===== src/rtl/usb_tx_arbiter_pkg.sv =====
// Shared types and constants for the USB byte-transmit arbiter.
// Holds the lock-FSM state encoding and the stall-timeout default.
package usb_tx_arbiter_pkg;

    typedef enum logic {
        ST_IDLE   = 1'b0,
        ST_LOCKED = 1'b1
    } arb_state_e;

    localparam int unsigned TIMEOUT_DEFAULT = 4096;
    localparam int unsigned GRANT_W         = 3;
    localparam int unsigned IDLE_CNT_W      = 16;

endpackage


===== src/rtl/usb_tx_arbiter_rr_pick.sv =====
// Combinational round-robin picker: first set bit of req scanning
// upward from (last+1) mod N, wrapping around.
module rr_pick
    import usb_tx_arbiter_pkg::*;
#(
    parameter int unsigned N = 4
)(
    input  logic [N-1:0]       req,
    input  logic [GRANT_W-1:0] last,
    output logic               found,
    output logic [GRANT_W-1:0] index
);

    // Walk from lowest to highest priority so the highest-priority hit is written last.
    always_comb begin
        found = 1'b0;
        index = '0;
        for (int unsigned k = 0; k < N; k++) begin
            if (req[(32'(last) + N - k) % N]) begin
                found = 1'b1;
                index = GRANT_W'((32'(last) + N - k) % N);
            end
        end
    end

endmodule


===== src/rtl/usb_tx_arbiter.sv =====
// Packet-locking round-robin arbiter feeding single bytes to the usb_serial
// transmitter; every output comes straight from a flop.
module usb_tx_arbiter
    import usb_tx_arbiter_pkg::*;
#(
    parameter int unsigned N       = 4,
    parameter int unsigned TIMEOUT = TIMEOUT_DEFAULT
)(
    input  logic           clk,
    input  logic           reset,
    input  logic [N-1:0]   req_valid,
    input  logic [8*N-1:0] req_data,
    input  logic [N-1:0]   req_last,
    output logic [N-1:0]   req_ack,
    input  logic           tx_ready,
    output logic           tx_strobe,
    output logic [7:0]     tx_data,
    output logic [2:0]     grant_id,
    output logic           busy
);

    localparam logic [IDLE_CNT_W-1:0] IDLE_LIMIT = IDLE_CNT_W'(TIMEOUT - 1);
    localparam logic [GRANT_W-1:0]    LAST_INIT  = GRANT_W'(N - 1);

    arb_state_e            state_q, state_d;
    logic [GRANT_W-1:0]    last_grant_q, last_grant_d;
    logic [GRANT_W-1:0]    grant_q, grant_d;
    logic [IDLE_CNT_W-1:0] idle_cnt_q, idle_cnt_d;
    logic                  tx_strobe_q, tx_strobe_d;
    logic [7:0]            tx_data_q, tx_data_d;
    logic [N-1:0]          req_ack_q, req_ack_d;

    logic                  pick_found;
    logic [GRANT_W-1:0]    pick_index;
    logic                  sel_valid;
    logic                  sel_last;
    logic [7:0]            sel_data;
    logic [N-1:0]          grant_onehot;

    rr_pick #(.N(N)) u_rr_pick (
        .req   (req_valid),
        .last  (last_grant_q),
        .found (pick_found),
        .index (pick_index)
    );

    always_comb begin : grant_mux
        sel_valid    = 1'b0;
        sel_last     = 1'b0;
        sel_data     = '0;
        grant_onehot = '0;
        for (int unsigned i = 0; i < N; i++) begin
            if (grant_q == GRANT_W'(i)) begin
                sel_valid       = req_valid[i];
                sel_last        = req_last[i];
                sel_data        = req_data[8*i +: 8];
                grant_onehot[i] = 1'b1;
            end
        end
    end

    always_comb begin : next_state
        state_d      = state_q;
        last_grant_d = last_grant_q;
        grant_d      = grant_q;
        idle_cnt_d   = idle_cnt_q;
        tx_strobe_d  = 1'b0;
        tx_data_d    = tx_data_q;
        req_ack_d    = '0;
        case (state_q)
            ST_IDLE: begin
                if (pick_found) begin
                    state_d    = ST_LOCKED;
                    grant_d    = pick_index;
                    idle_cnt_d = '0;
                end
            end
            ST_LOCKED: begin
                // The strobe flop doubles as the issue gate: sink ready lags by one cycle.
                if (sel_valid && tx_ready && !tx_strobe_q) begin
                    tx_strobe_d = 1'b1;
                    tx_data_d   = sel_data;
                    req_ack_d   = grant_onehot;
                    idle_cnt_d  = '0;
                    if (sel_last) begin
                        state_d      = ST_IDLE;
                        last_grant_d = grant_q;
                        grant_d      = '0;
                    end
                end else if (!sel_valid) begin
                    if (idle_cnt_q == IDLE_LIMIT) begin
                        state_d      = ST_IDLE;
                        last_grant_d = grant_q;
                        grant_d      = '0;
                        idle_cnt_d   = '0;
                    end else begin
                        idle_cnt_d = idle_cnt_q + 1'b1;
                    end
                end
            end
            default: state_d = ST_IDLE;
        endcase
    end

    always_ff @(posedge clk) begin
        if (reset) begin
            state_q      <= ST_IDLE;
            last_grant_q <= LAST_INIT;
            grant_q      <= '0;
            idle_cnt_q   <= '0;
            tx_strobe_q  <= 1'b0;
            tx_data_q    <= '0;
            req_ack_q    <= '0;
        end else begin
            state_q      <= state_d;
            last_grant_q <= last_grant_d;
            grant_q      <= grant_d;
            idle_cnt_q   <= idle_cnt_d;
            tx_strobe_q  <= tx_strobe_d;
            tx_data_q    <= tx_data_d;
            req_ack_q    <= req_ack_d;
        end
    end

    assign req_ack   = req_ack_q;
    assign tx_strobe = tx_strobe_q;
    assign tx_data   = tx_data_q;
    assign grant_id  = grant_q;
    assign busy      = (state_q == ST_LOCKED);

endmodule


===== config.mk =====
export PLATFORM = ihp-sg13g2
export DESIGN_NAME = usb_tx_arbiter
export DESIGN_NICKNAME = d
export VERILOG_FILES = /design/src/rtl/usb_tx_arbiter_pkg.sv /design/src/rtl/usb_tx_arbiter_rr_pick.sv /design/src/rtl/usb_tx_arbiter.sv
export SDC_FILE = /design/constraint.sdc
export NUM_CORES = 1
export LEC_CHECK = 0
export BUFFER_PORTS_ARGS = -buffer_cell sg13g2_buf_2
export CORE_UTILIZATION = 40
export CTS_CLUSTER_SIZE = 4
export DETAILED_ROUTE_END_ITERATION = 16
export SYNTH_ARGS = -nofsm -noshare
export SYNTH_HDL_FRONTEND = slang
export SYNTH_SLANG_ARGS = --single-unit

===== constraint.sdc =====
create_clock -name clk -period 1.5 [get_ports clk]
set_input_delay 0.3 -clock clk [delete_from_list [all_inputs] [get_ports clk]]
set_output_delay 0.3 -clock clk [all_outputs]
set_load 0.01 [all_outputs]

# == Word level (Yosys, flattened, before mapping) ==
# Index checks and enable logic that the tools add are counted.
# word_totals
ff_bits,35
latch_bits,0
ramBits,0
rom_bits,0
out_inout_bits,17
elab_cells,93
memories,0
# classes
n_addsub,5
multipliers,0
div,0
n_lt_le_gt_ge,4
n_eq_ne,10
shifts,0
n_mux,54
bitwise_logic,2
n_reduce_logical,11
# op_table
operator,count
$mux 16,4
$mux 8,4
$pmux 16 s2,1
$mux 1,26
$add 16x1->16 const B,1
$eq 16x12->1 const B,1
$mux 2,8
$mux 3,5
$lt 2x3->1 const B,4
$bmux 1 s2,4
$reduce_and 4->1,2
$eq 3x2->1 const B,2
$pmux 3 s2,1
$ne 2x2->1 const B,2
$reduce_and 2->1,2
$sub 2x2->2 const B,2
$eq 3x1->1 const B,1
$logic_not 3->1,1
$ne 3x1->1 const B,1
$ne 3x2->1 const B,1
$ne 3x3->1 const B,1
$reduce_or 3->1,1
$add 2x1->2 const B,1
$logic_and 1x1->1,2
other kinds (7),8

# == Longest topological paths before layout ==
# Gate-level depths: netlist (run 1).
# depth
word_depth,9
depth_mapped,8

# == Hierarchy ==
# From an unflattened synthesis (run 1), not the netlist that was laid out.
# unflattened
cells_unflattened,234
hier_area_um2,3989.8
# by_module_without_submodules
module,n_inst,cells_each,area_per_inst_um2,seq_area_each_um2
usb_tx_arbiter,1,217,3833.8,1763.6
rr_pick,1,17,156.0,0.0

# == Worst setup path before layout (run 1) ==
# OpenSTA, ideal clock, no wires.
# synth_timing
kind,reg2reg
startpoint,register idle_cnt_q[1]
endpoint,register idle_cnt_q[15]
arrival_ns,1.046
required_time_ns,1.373
setup_slack_ns,0.327
path_stages_with_launch,7
path_buffers,1
cell_sequence,dfrbpq_1 > nand4_1 > nor3_2 > buf_8 > nand4_1 > or4_1 > o21ai_1
# synth_between
elab_chain_cells,5
elab_cells_between_ends,6
classes_between,add/sub (1); eq/ne (1); mux (4)
# synth_rtl
item,line,text
start: declaration,usb_tx_arbiter.sv:28,"logic [IDLE_CNT_W-1:0] idle_cnt_q, idle_cnt_d;"
start signal: assignment,usb_tx_arbiter.sv:118,idle_cnt_q <= idle_cnt_d;
$add 16x1->16 or $eq 16x12->1 (tied branches),"usb_tx_arbiter.sv:97, usb_tx_arbiter.sv:91",
$mux 16 *,usb_tx_arbiter.sv:91,if (idle_cnt_q == IDLE_LIMIT) begin
$mux 16 *,usb_tx_arbiter.sv:90,end else if (!sel_valid) begin
$mux 16 *,usb_tx_arbiter.sv:80,if (sel_valid && tx_ready && !tx_strobe_q) begin
$pmux 16 s2 *,usb_tx_arbiter.sv:70,case (state_q)
# Every way passes the cells marked *; elsewhere a longest branch is shown, timed or not. The select of a mux whose other input is x is not followed.
# A chain may end at the register's enable or synchronous reset.

# == Final worst setup path (run 1) ==
# layout_timing
startpoint,register grant_q[0] (netlist: grant_id[0])
endpoint,register tx_data_q[4] (netlist: tx_data[4])
# layout_between
elab_chain_cells,8
elab_cells_between_ends,15
classes_between,eq/ne (3); mux (8); reduce/logical (4)
# layout_rtl
item,line,text
start: declaration,usb_tx_arbiter.sv:27,"logic [GRANT_W-1:0] grant_q, grant_d;"
start signal: assignment,usb_tx_arbiter.sv:117,grant_q <= grant_d;
$logic_not 3->1,usb_tx_arbiter.sv:53,if (grant_q == GRANT_W'(i)) begin
$mux 1 (4 in a row),usb_tx_arbiter.sv:53,
$logic_and 1x1->1 (2 in a row),usb_tx_arbiter.sv:80,
$reduce_and 2->1 (no source line),n/a,
end signal: assignment,usb_tx_arbiter.sv:120,tx_data_q <= tx_data_d;
end: declaration,usb_tx_arbiter.sv:30,"logic [7:0] tx_data_q, tx_data_d;"
# Parallel ways exist; a longest one is shown, timed or not.

==> results of run 1 <==
==> cell type report <==
cell class              count  area, um^2
fillers                   547        4420
multi-input cells         173        1950
flip-flops and latches     34        1670
repair buffers             80         702
tie cells                  35         254
clock buffers               9         131
inverters                  10        54.4
clock inverters             6        32.7
==> per-stage QoR <==
stage | util | std cells | instance area (um^2) | hold slack, ps | setup WS (ps)
floorplan | - | 265 | 4070 | 274 | 327
global placement | 0.502 | 332 | 4620 | 286 | 83.6
detailed placement | 0.502 | 332 | 4620 | 292 | 27.6
CTS | 0.520 | 347 | 4790 | 284 | 99.9
global route | 0.520 | 347 | 4790 | 288 | 16.0
finish | 0.520 | 347 | 4790 | 294 | 146
==> layer usage <==
layer   vias up  part of all wire  GRT usage
Metal3       40              0.39     0.0903
Metal5        -                 0          0
Metal2      842              0.58      0.172
Metal1     1071                 -          -
Metal4        0             0.026          0
==> cells by family (layout without fill, tap and decap cells) <==
family,Yosys count,after routing,share of synthesized area
AOI/OAI and AO/OA,58,58,0.146
buffers and inverters,23,105,0.0540
DFF,34,34,0.434
muxes,12,12,0.109
other,2,35,0.00379
and+or+nand+nor,103,103,0.253
==> placed cells by master, fill, tap and decap left out <==
cell and n:
buf_1 19, or2_1 1, mux2_1 2, or3_1 1, and2_1 6, nor4_1 6, a21oi_1 35, a22oi_1 1
and3_1 3, buf_4 11, and3_2 2, tielo 1, nand4_1 6, inv_1 16, nor2b_1 8, nand2b_2 1
nand2b_1 8, tiehi 34, buf_2 59, or4_1 2, and4_1 2, nor3_1 7, a221oi_1 3, mux4_1 10
a21o_1 4, nand3_1 17, nor3_2 2, dfrbpq_1 34, nor2_2 2, o21ai_1 15, nor2_1 12, nand2_1 17
==> sequential cells by signal (all words and copies together) (netlist names) <==
name,count
idle_cnt_q,16
tx_data,8
req_ack,4
grant_id,2
last_grant_q,2
busy,1
tx_strobe,1
==> synth_stat cells <==
cell	n
a21oi_1	35
dfrbpq_1	34
nand2_1	17
nand3_1	17
o21ai_1	15
nor2_1	12
inv_1	10
mux4_1	10
buf_1	8
nand2b_1	8
nor2b_1	8
nor3_1	7
and2_1	6
nand4_1	6
nor4_1	6
a21o_1	4
a221oi_1	3
and3_1	3
buf_8	3
and3_2	2
and4_1	2
mux2_1	2
nor2_2	2
nor3_2	2
or4_1	2
a22oi_1	1
buf_2	1
buf_4	1
nand2b_2	1
or2_1	1
or3_1	1
tiehi	1
tielo	1
==> worst reg2reg max path, stage delays in order (launching register included) <==
cell      delay (ps)
dfrbpq_1         240
mux2_1           200
and3_2           130
o21ai_1          300
buf_4            220
nand2_1           70
a21oi_1           70
==> report_power, final <==
group	switching, mW	internal (mW)
registers	0.0133	1.25
logic	0.122	0.124
clock network	0.224	0.231
==> worst max-delay path by stage <==
stage,start,end,slack (ps)
final,grant_id[0],tx_data[4],150
after global routing,grant_id[0],tx_data[4],20
after CTS,grant_id[0],tx_data[4],100
after detailed placement,req_valid[1],tx_data[4],30
after global placement,tx_ready,req_ack[0],80
after floorplan,idle_cnt_q[1],idle_cnt_q[15],330
==> flow_summary.toml, run 1 <==
[worst_setup_path]
r2r-start = "grant_id[0]"
startpoint_type = "flip-flop"
worst_ep_required_time_ps = 1600
path_cells = "mux2_1 -> and3_2 -> o21ai_1 -> buf_4 -> nand2_1 -> a21oi_1"
critical_path_depth = 6
path_class = "reg -> reg"
path_delay_family = "compound AO/OA/AOI/OAI gates"
rrSetupSlack_ps = 150
crit_buf_inv = 1
arrival_ps = 1460
path_max_fanout = 8
max_stage_delay_ps = 300
worst_setup_path_end_kind = "flip-flop"
rr_endpoint = "tx_data[4]"
slowest_stage = "o21ai_1"
rr_worst_depth = 6

[clocking]
cts_setup_buffers = 0
cts_tree = "built"
clkTransAtPathRegs_ps = 40
holdBufCountCts = 0
cts_made_buffers = 9
cts_resized = 0
cts.sinks = 34
insertion_delay_ps = 230
clockRootBuffer = "buf_4"
htreeDepth = 3
ctsLongestPathBuffers = 2

[route]
wl_metal4_um = 201
drt_iter0_drc = 63
dr.pass1.iters = 4
dr_total_vias = 1953
wl_metal2_um = 4580
routed_wl_um = 7840
wl_per_cell_um = 22.6
vias_per_cell = 5.63
drc = 0
drtAntennaViolNets = 0
wl_metal3_um = 3060

[sta]
fin_worst_skew_ps = 4.63
tightest_slew_ps = 358
drv_fanout = 0
slew_viol_final = 0
max_freq_mhz = 738
relSlewSlack = 0.857
min_period_ps = 1350
fin_setup_tns_ps = 0
setup_viol = 0
grt_setup_unrepaired = "false"
post-route-period-util = 0.903
hold_viol = 0

[min_path]
min_to = "idle_cnt_q[9]"
min_from = "reset"
holdCritPathClass = "in -> reg"
whs_path_depth = 3

[grt]
grt_use_total = 0.0630
antenna_found_initial = 0
grt_pass1_wl_um = 12400
grt_overflow = 0
grt_max_degree = 9
grt_pass1_vias = 1977

[placement]
gp_congestion = 0.500
port_buffers = 58
dp_hpwl_um = 6100

[layout]
drive_above_1_share = 0.222
layout.nets = 386
antenna_cells = 0
areaGrowthSynthToFinish_pct = 24.8

[yosys]
synth_cell_type_count = 33
yosys_register_bits = 34
syn_inst = 232
netlist_area_um2 = 3830
yosysTopAreaCell = "dfrbpq_1"
yosysTopAreaCellShare = 0.434
ys_seq_area_frac = 0.434
ys_warn_count = 1
synth.avg_cell_area_um2 = 16.5
ys_top_cells_by_area = "dfrbpq_1 (43%), mux4_1 (9.9%), a21oi_1 (8.3%), nand3_1 (4.0%), o21ai_1 (3.5%)"

[floorplan]
n_tap_cell = 0
die_h_um = 133
coreArea_um2 = 9210
io_pins = 60
rows = 25
dieWidth_um = 133
die-area_um2 = 17700
floorplan.initialDensity = 0.416

[power]
power_leakage_nw = 296
peakVddDrop_mv = 4.48
pwr_density_cell_nw_per_um2 = 410
p_total_mw = 1.96

[flow_run]
drv_cap = 0

[outcome]
outcome = "completed"
(Power assumes the default switching activity.)
==> run 2: changes to the inputs <==
==> constraint.sdc (replaced) <==
create_clock -name clk -period 1.5 [get_ports clk]
set_input_delay 0.15 -clock clk [delete_from_list [all_inputs] [get_ports clk]]
set_output_delay 0.15 -clock clk [all_outputs]
set_load 0.01 [all_outputs]
==> run 2 against run 1 <==
Sequential cell count is the same; non-clock buffer count shrank 2; cell area shrank 0.57%; total power shrank 0.49%; routed wire length shrank 3.9%; via count shrank 1.4%; clock power shrank 2%; fmax grew 4.6%; sequential share of layout area grew 0.20 points; utilization shrank 0.30 points; sequential power is essentially flat; critical endpoint is now tx_data[1]; largest cell class unchanged.
==> flow_summary.toml, run 2 (synthesis results as in run 1) <==
[sta]
fin_worst_skew_ps = 2.67
drv_fanout = 0
setup_viol = 0
post-route-period-util = 0.863
min_period_ps = 1290
fin_setup_tns_ps = 0
timing.final.ws_setup_ps = 205
tightest_slew_ps = 365
relSlewSlack = 0.855
grt_setup_unrepaired = "false"
hold_viol = 0
slew_viol_final = 0
max_freq_mhz = 772

[layout]
areaGrowthSynthToFinish_pct = 24.1
layout.nets = 384
largest_reg_flops = 16
largest-register = "idle_cnt_q"
drive_above_1_share = 0.220
stdcell_area_um2 = 4760
antenna_cells = 0
utilization = 0.517
layout_common_cells = "buf_2 (60), a21oi_1 (35), dfrbpq_1 (34), tiehi (34), buf_1 (18)"
mostFrequentLayoutCell = "buf_2"

[placement]
gp_congestion = 0.499
place_area_um2 = 4600
pre_cts_ws_ps = 193
port_buffers = 58
dp_hpwl_um = 6030

[route]
wl_per_cell_um = 21.9
drt_iter0_drc = 71
drtAntennaViolNets = 0
drc = 0
dr.pass1.iters = 4
vias_per_cell = 5.58
dr_total_vias = 1926
routed_wl_um = 7540

[clocking]
cts_resized = 0
cts_tree = "built"
cts.sinks = 34
cts_setup_buffers = 0
clkTransAtPathRegs_ps = 40
ctsLongestPathBuffers = 2
holdBufCountCts = 0
insertion_delay_ps = 230
cts_made_buffers = 9
clockRootBuffer = "buf_4"
htreeDepth = 3

[floorplan]
die_h_um = 133
rows = 25
coreArea_um2 = 9210
n_tap_cell = 0
dieWidth_um = 133
io_pins = 60
floorplan.initialDensity = 0.416
die-area_um2 = 17700

[power]
power.switching_uw = 352
peakVddDrop_mv = 3.59
p_seq_frac = 0.644
p_total_mw = 1.95
intPower_mw = 1.60
p_comb_frac = 0.126
pwr_density_cell_nw_per_um2 = 410
swShare = 0.181
pwr-share-clk = 0.230
power_leakage_nw = 294

[grt]
grt_pass1_wl_um = 12000
grt_use_total = 0.0617
grt_overflow = 0
antenna_found_initial = 0
grt_pass1_vias = 1916
grt_max_degree = 9

[worst_setup_path]
path_max_fanout = 8
cp_common_cell = "buf_1"
arrival_ps = 1400
path_delay_family = "buffers and inverters"
crit_buf_inv = 2
path_class = "reg -> reg"
max_stage_delay_ps = 340
worst_ep_required_time_ps = 1610
startpoint_type = "flip-flop"
worst_setup_path_end_kind = "flip-flop"
path_cells = "buf_1 -> buf_1 -> mux4_1 -> nand2b_1 -> a21oi_1"
slowest_stage = "buf_1"

[flow_run]
drv_cap = 0

[outcome]
outcome = "completed"

[min_path]
holdCritPathClass = "in -> reg"
[run 2: changes by cell type in the layout (fill, tap and decap cells not counted)]
| cell | before | now |
|---|---|---|
| buf_4 | 11 | 9 |
| buf_1 | 19 | 18 |
| buf_2 | 59 | 60 |
[run 2: layout make-up]
cell class                      count  area [um^2]
Inverter                           10         54.4
Tie cell                           35          254
Sequential cell                    34         1670
Multi-Input combinational cell    173         1950
Timing Repair Buffer               78          675
Fill cell                         550         4450
Clock buffer                        9          131
Clock inverter                      6         32.7
[run 2: per-stage QoR]
| stage | instances | hold WS (ps) |
|---|---|---|
| 2_1_floorplan | 265 | 274 |
| 3_3_place_gp | 330 | 286 |
| 3_5_place_dp | 330 | 294 |
| 4_1_cts | 345 | 110 |
| 5_1_grt | 345 | 106 |
| 6_report | 345 | 113 |
[run 2: worst paths after layout]
path / startpoint / endpoint / slack (ps) / cells past startpoint
setup / recovery: grant_id[0] / tx_data[1] / 210 / 5
hold / removal: reset / idle_cnt_q[1] / 110 / 2
setup reg to reg: grant_id[0] / tx_data[1] / 210 / 5
hold reg to reg: tx_data[3] / tx_data[3] / 300 / 2
[run 2: per-layer routing]
layer / global-route usage / part of all wire / vias up / wire length (um)
Metal2: 0.163 / 0.56 / 839 / 4220
Metal4: 0 / 0.015 / 0 / 110
Metal3: 0.0925 / 0.43 / 22 / 3210
Metal1: - / - / 1065 / -
Metal5: 0 / 0 / - / 0
[run 2: power by group through the flow]
stage	combinational [mW]	clock [mW]	sequential [mW]
floorplan	0.160	0	1.27
global placement	0.243	0	1.27
detailed placement	0.245	0	1.27
CTS	0.246	0.467	1.26
global route	0.272	0.509	1.26
finish	0.246	0.449	1.26
==> run 3: changes to the inputs <==
Settings changed: CTS_BUF_LIST set to sg13g2_buf_8 sg13g2_buf_16.
==> run 3 against run 2 <==
Die area is the same; worst setup slack gained 7.6 ps; critical path depth is the same; cell count is the same; register-to-register slack is essentially flat; highest routed layer unchanged.
==> flow_summary.toml, run 3 (synthesis results as in run 1) <==
[clocking]
insertion_delay_ps = 170
htreeDepth = 3
cts_resized = 0
cts_tree = "built"
cts_made_buffers = 9
clkTransAtPathRegs_ps = 30
cts_setup_buffers = 0
holdBufCountCts = 0
ctsLongestPathBuffers = 2
clockRootBuffer = "buf_8"
cts.sinks = 34

[layout]
antenna_cells = 0
utilization = 0.526
areaGrowthSynthToFinish_pct = 26.3
layout.nets = 384
fill_cells = 538
layout_common_cells = "buf_2 (60), a21oi_1 (35), dfrbpq_1 (34), tiehi (34), buf_1 (18)"
largest-register = "idle_cnt_q"
mostFrequentLayoutCell = "buf_2"
drive_above_1_share = 0.220
largest_reg_flops = 16
stdcell_area_um2 = 4840

[min_path]
whs_path_depth = 2
holdCritPathClass = "in -> reg"
min_from = "reset"

[power]
pwr-share-clk = 0.319
p_total_mw = 2.21
intPower_mw = 1.82
swShare = 0.176
peakVddDrop_mv = 4.20
p_seq_frac = 0.570
pwr_density_cell_nw_per_um2 = 457
power_leakage_nw = 293
p_comb_frac = 0.111
power.switching_uw = 390

[worst_setup_path]
rr_worst_depth = 5
startpoint_type = "flip-flop"
arrival_ps = 1330
crit_buf_inv = 2
path_cells = "buf_1 -> buf_1 -> mux4_1 -> nand2b_1 -> a21oi_1"
path_delay_family = "buffers and inverters"
path_class = "reg -> reg"
r2r-start = "grant_id[0]"
worst_setup_path_end_kind = "flip-flop"
path_max_fanout = 8
critical_path_depth = 5
worst_ep_required_time_ps = 1550
cp_common_cell = "buf_1"
max_stage_delay_ps = 340
slowest_stage = "buf_1"
startpoint = "grant_id[0]"

[floorplan]
floorplan.initialDensity = 0.416
die_h_um = 133
die-area_um2 = 17700
coreArea_um2 = 9210
io_pins = 60
rows = 25
dieWidth_um = 133
n_tap_cell = 0

[sta]
min_period_ps = 1290
slew_viol_final = 0
setup_viol = 0
max_freq_mhz = 777
fin_worst_skew_ps = 1.90
tightest_slew_ps = 364
fin_setup_tns_ps = 0
drv_fanout = 0
post-route-period-util = 0.858
grt_setup_unrepaired = "false"
relSlewSlack = 0.855
hold_viol = 0

[placement]
dp_hpwl_um = 6030
port_buffers = 58
gp_congestion = 0.499
place_area_um2 = 4600

[grt]
busiest_layer = "Metal2"
grt_pass1_wl_um = 12000
grt_pass1_vias = 1927
grt_use_metal4 = 0
use_metal3 = 0.0931
grt_overflow = 0
grt_use_total = 0.0613
antenna_found_initial = 0
metal2_usage = 0.160
grt_max_degree = 9

[route]
routed_wl_um = 7530
drt_iter0_drc = 58
dr.pass1.iters = 4
dr_total_vias = 1962
wl_per_cell_um = 21.8
drtAntennaViolNets = 0
vias_per_cell = 5.69
drc = 0

[outcome]
outcome = "completed"

[flow_run]
drv_cap = 0
-- run 3: layout make-up --
class	instances	area, um^2	area share
Multi-Input combinational cell	173	1950	0.402
Sequential cell	34	1670	0.344
Timing Repair Buffer	78	675	0.139
Tie cell	35	254	0.0525
Clock buffer	9	212	0.0439
Inverter	10	54.4	0.0112
Clock inverter	6	32.7	0.00675
-- run 3: stage by stage --
step / instances / hold slack, ps / setup slack [ps]
after floorplan: 265 / 274 / 327
after global placement: 330 / 286 / 223
after detailed placement: 330 / 294 / 193
after CTS: 345 / 169 / 193
after global routing: 345 / 176 / 117
final: 345 / 172 / 213
-- run 3: per-layer routing --
layer	wire length, um	vias to the layer above
Metal2	4170	871
Metal1	-	1067
Metal5	0	-
Metal4	128	0
Metal3	3230	24
-- run 3: power groups by stage --
stage | Combinational, mW | Sequential, mW | Clock [mW]
2_1_floorplan | 0.160 | 1.27 | 0
3_3_place_gp | 0.243 | 1.27 | 0
3_5_place_dp | 0.245 | 1.27 | 0
4_1_cts | 0.246 | 1.26 | 0.727
5_1_grt | 0.272 | 1.26 | 0.768
6_report | 0.246 | 1.26 | 0.707
-- run 3: worst paths after layout --
check / end / slack (ps)
max: tx_data[1] / 210
min: idle_cnt_q[1] / 170
max reg2reg: tx_data[1] / 210
min reg2reg: tx_data[0] / 300
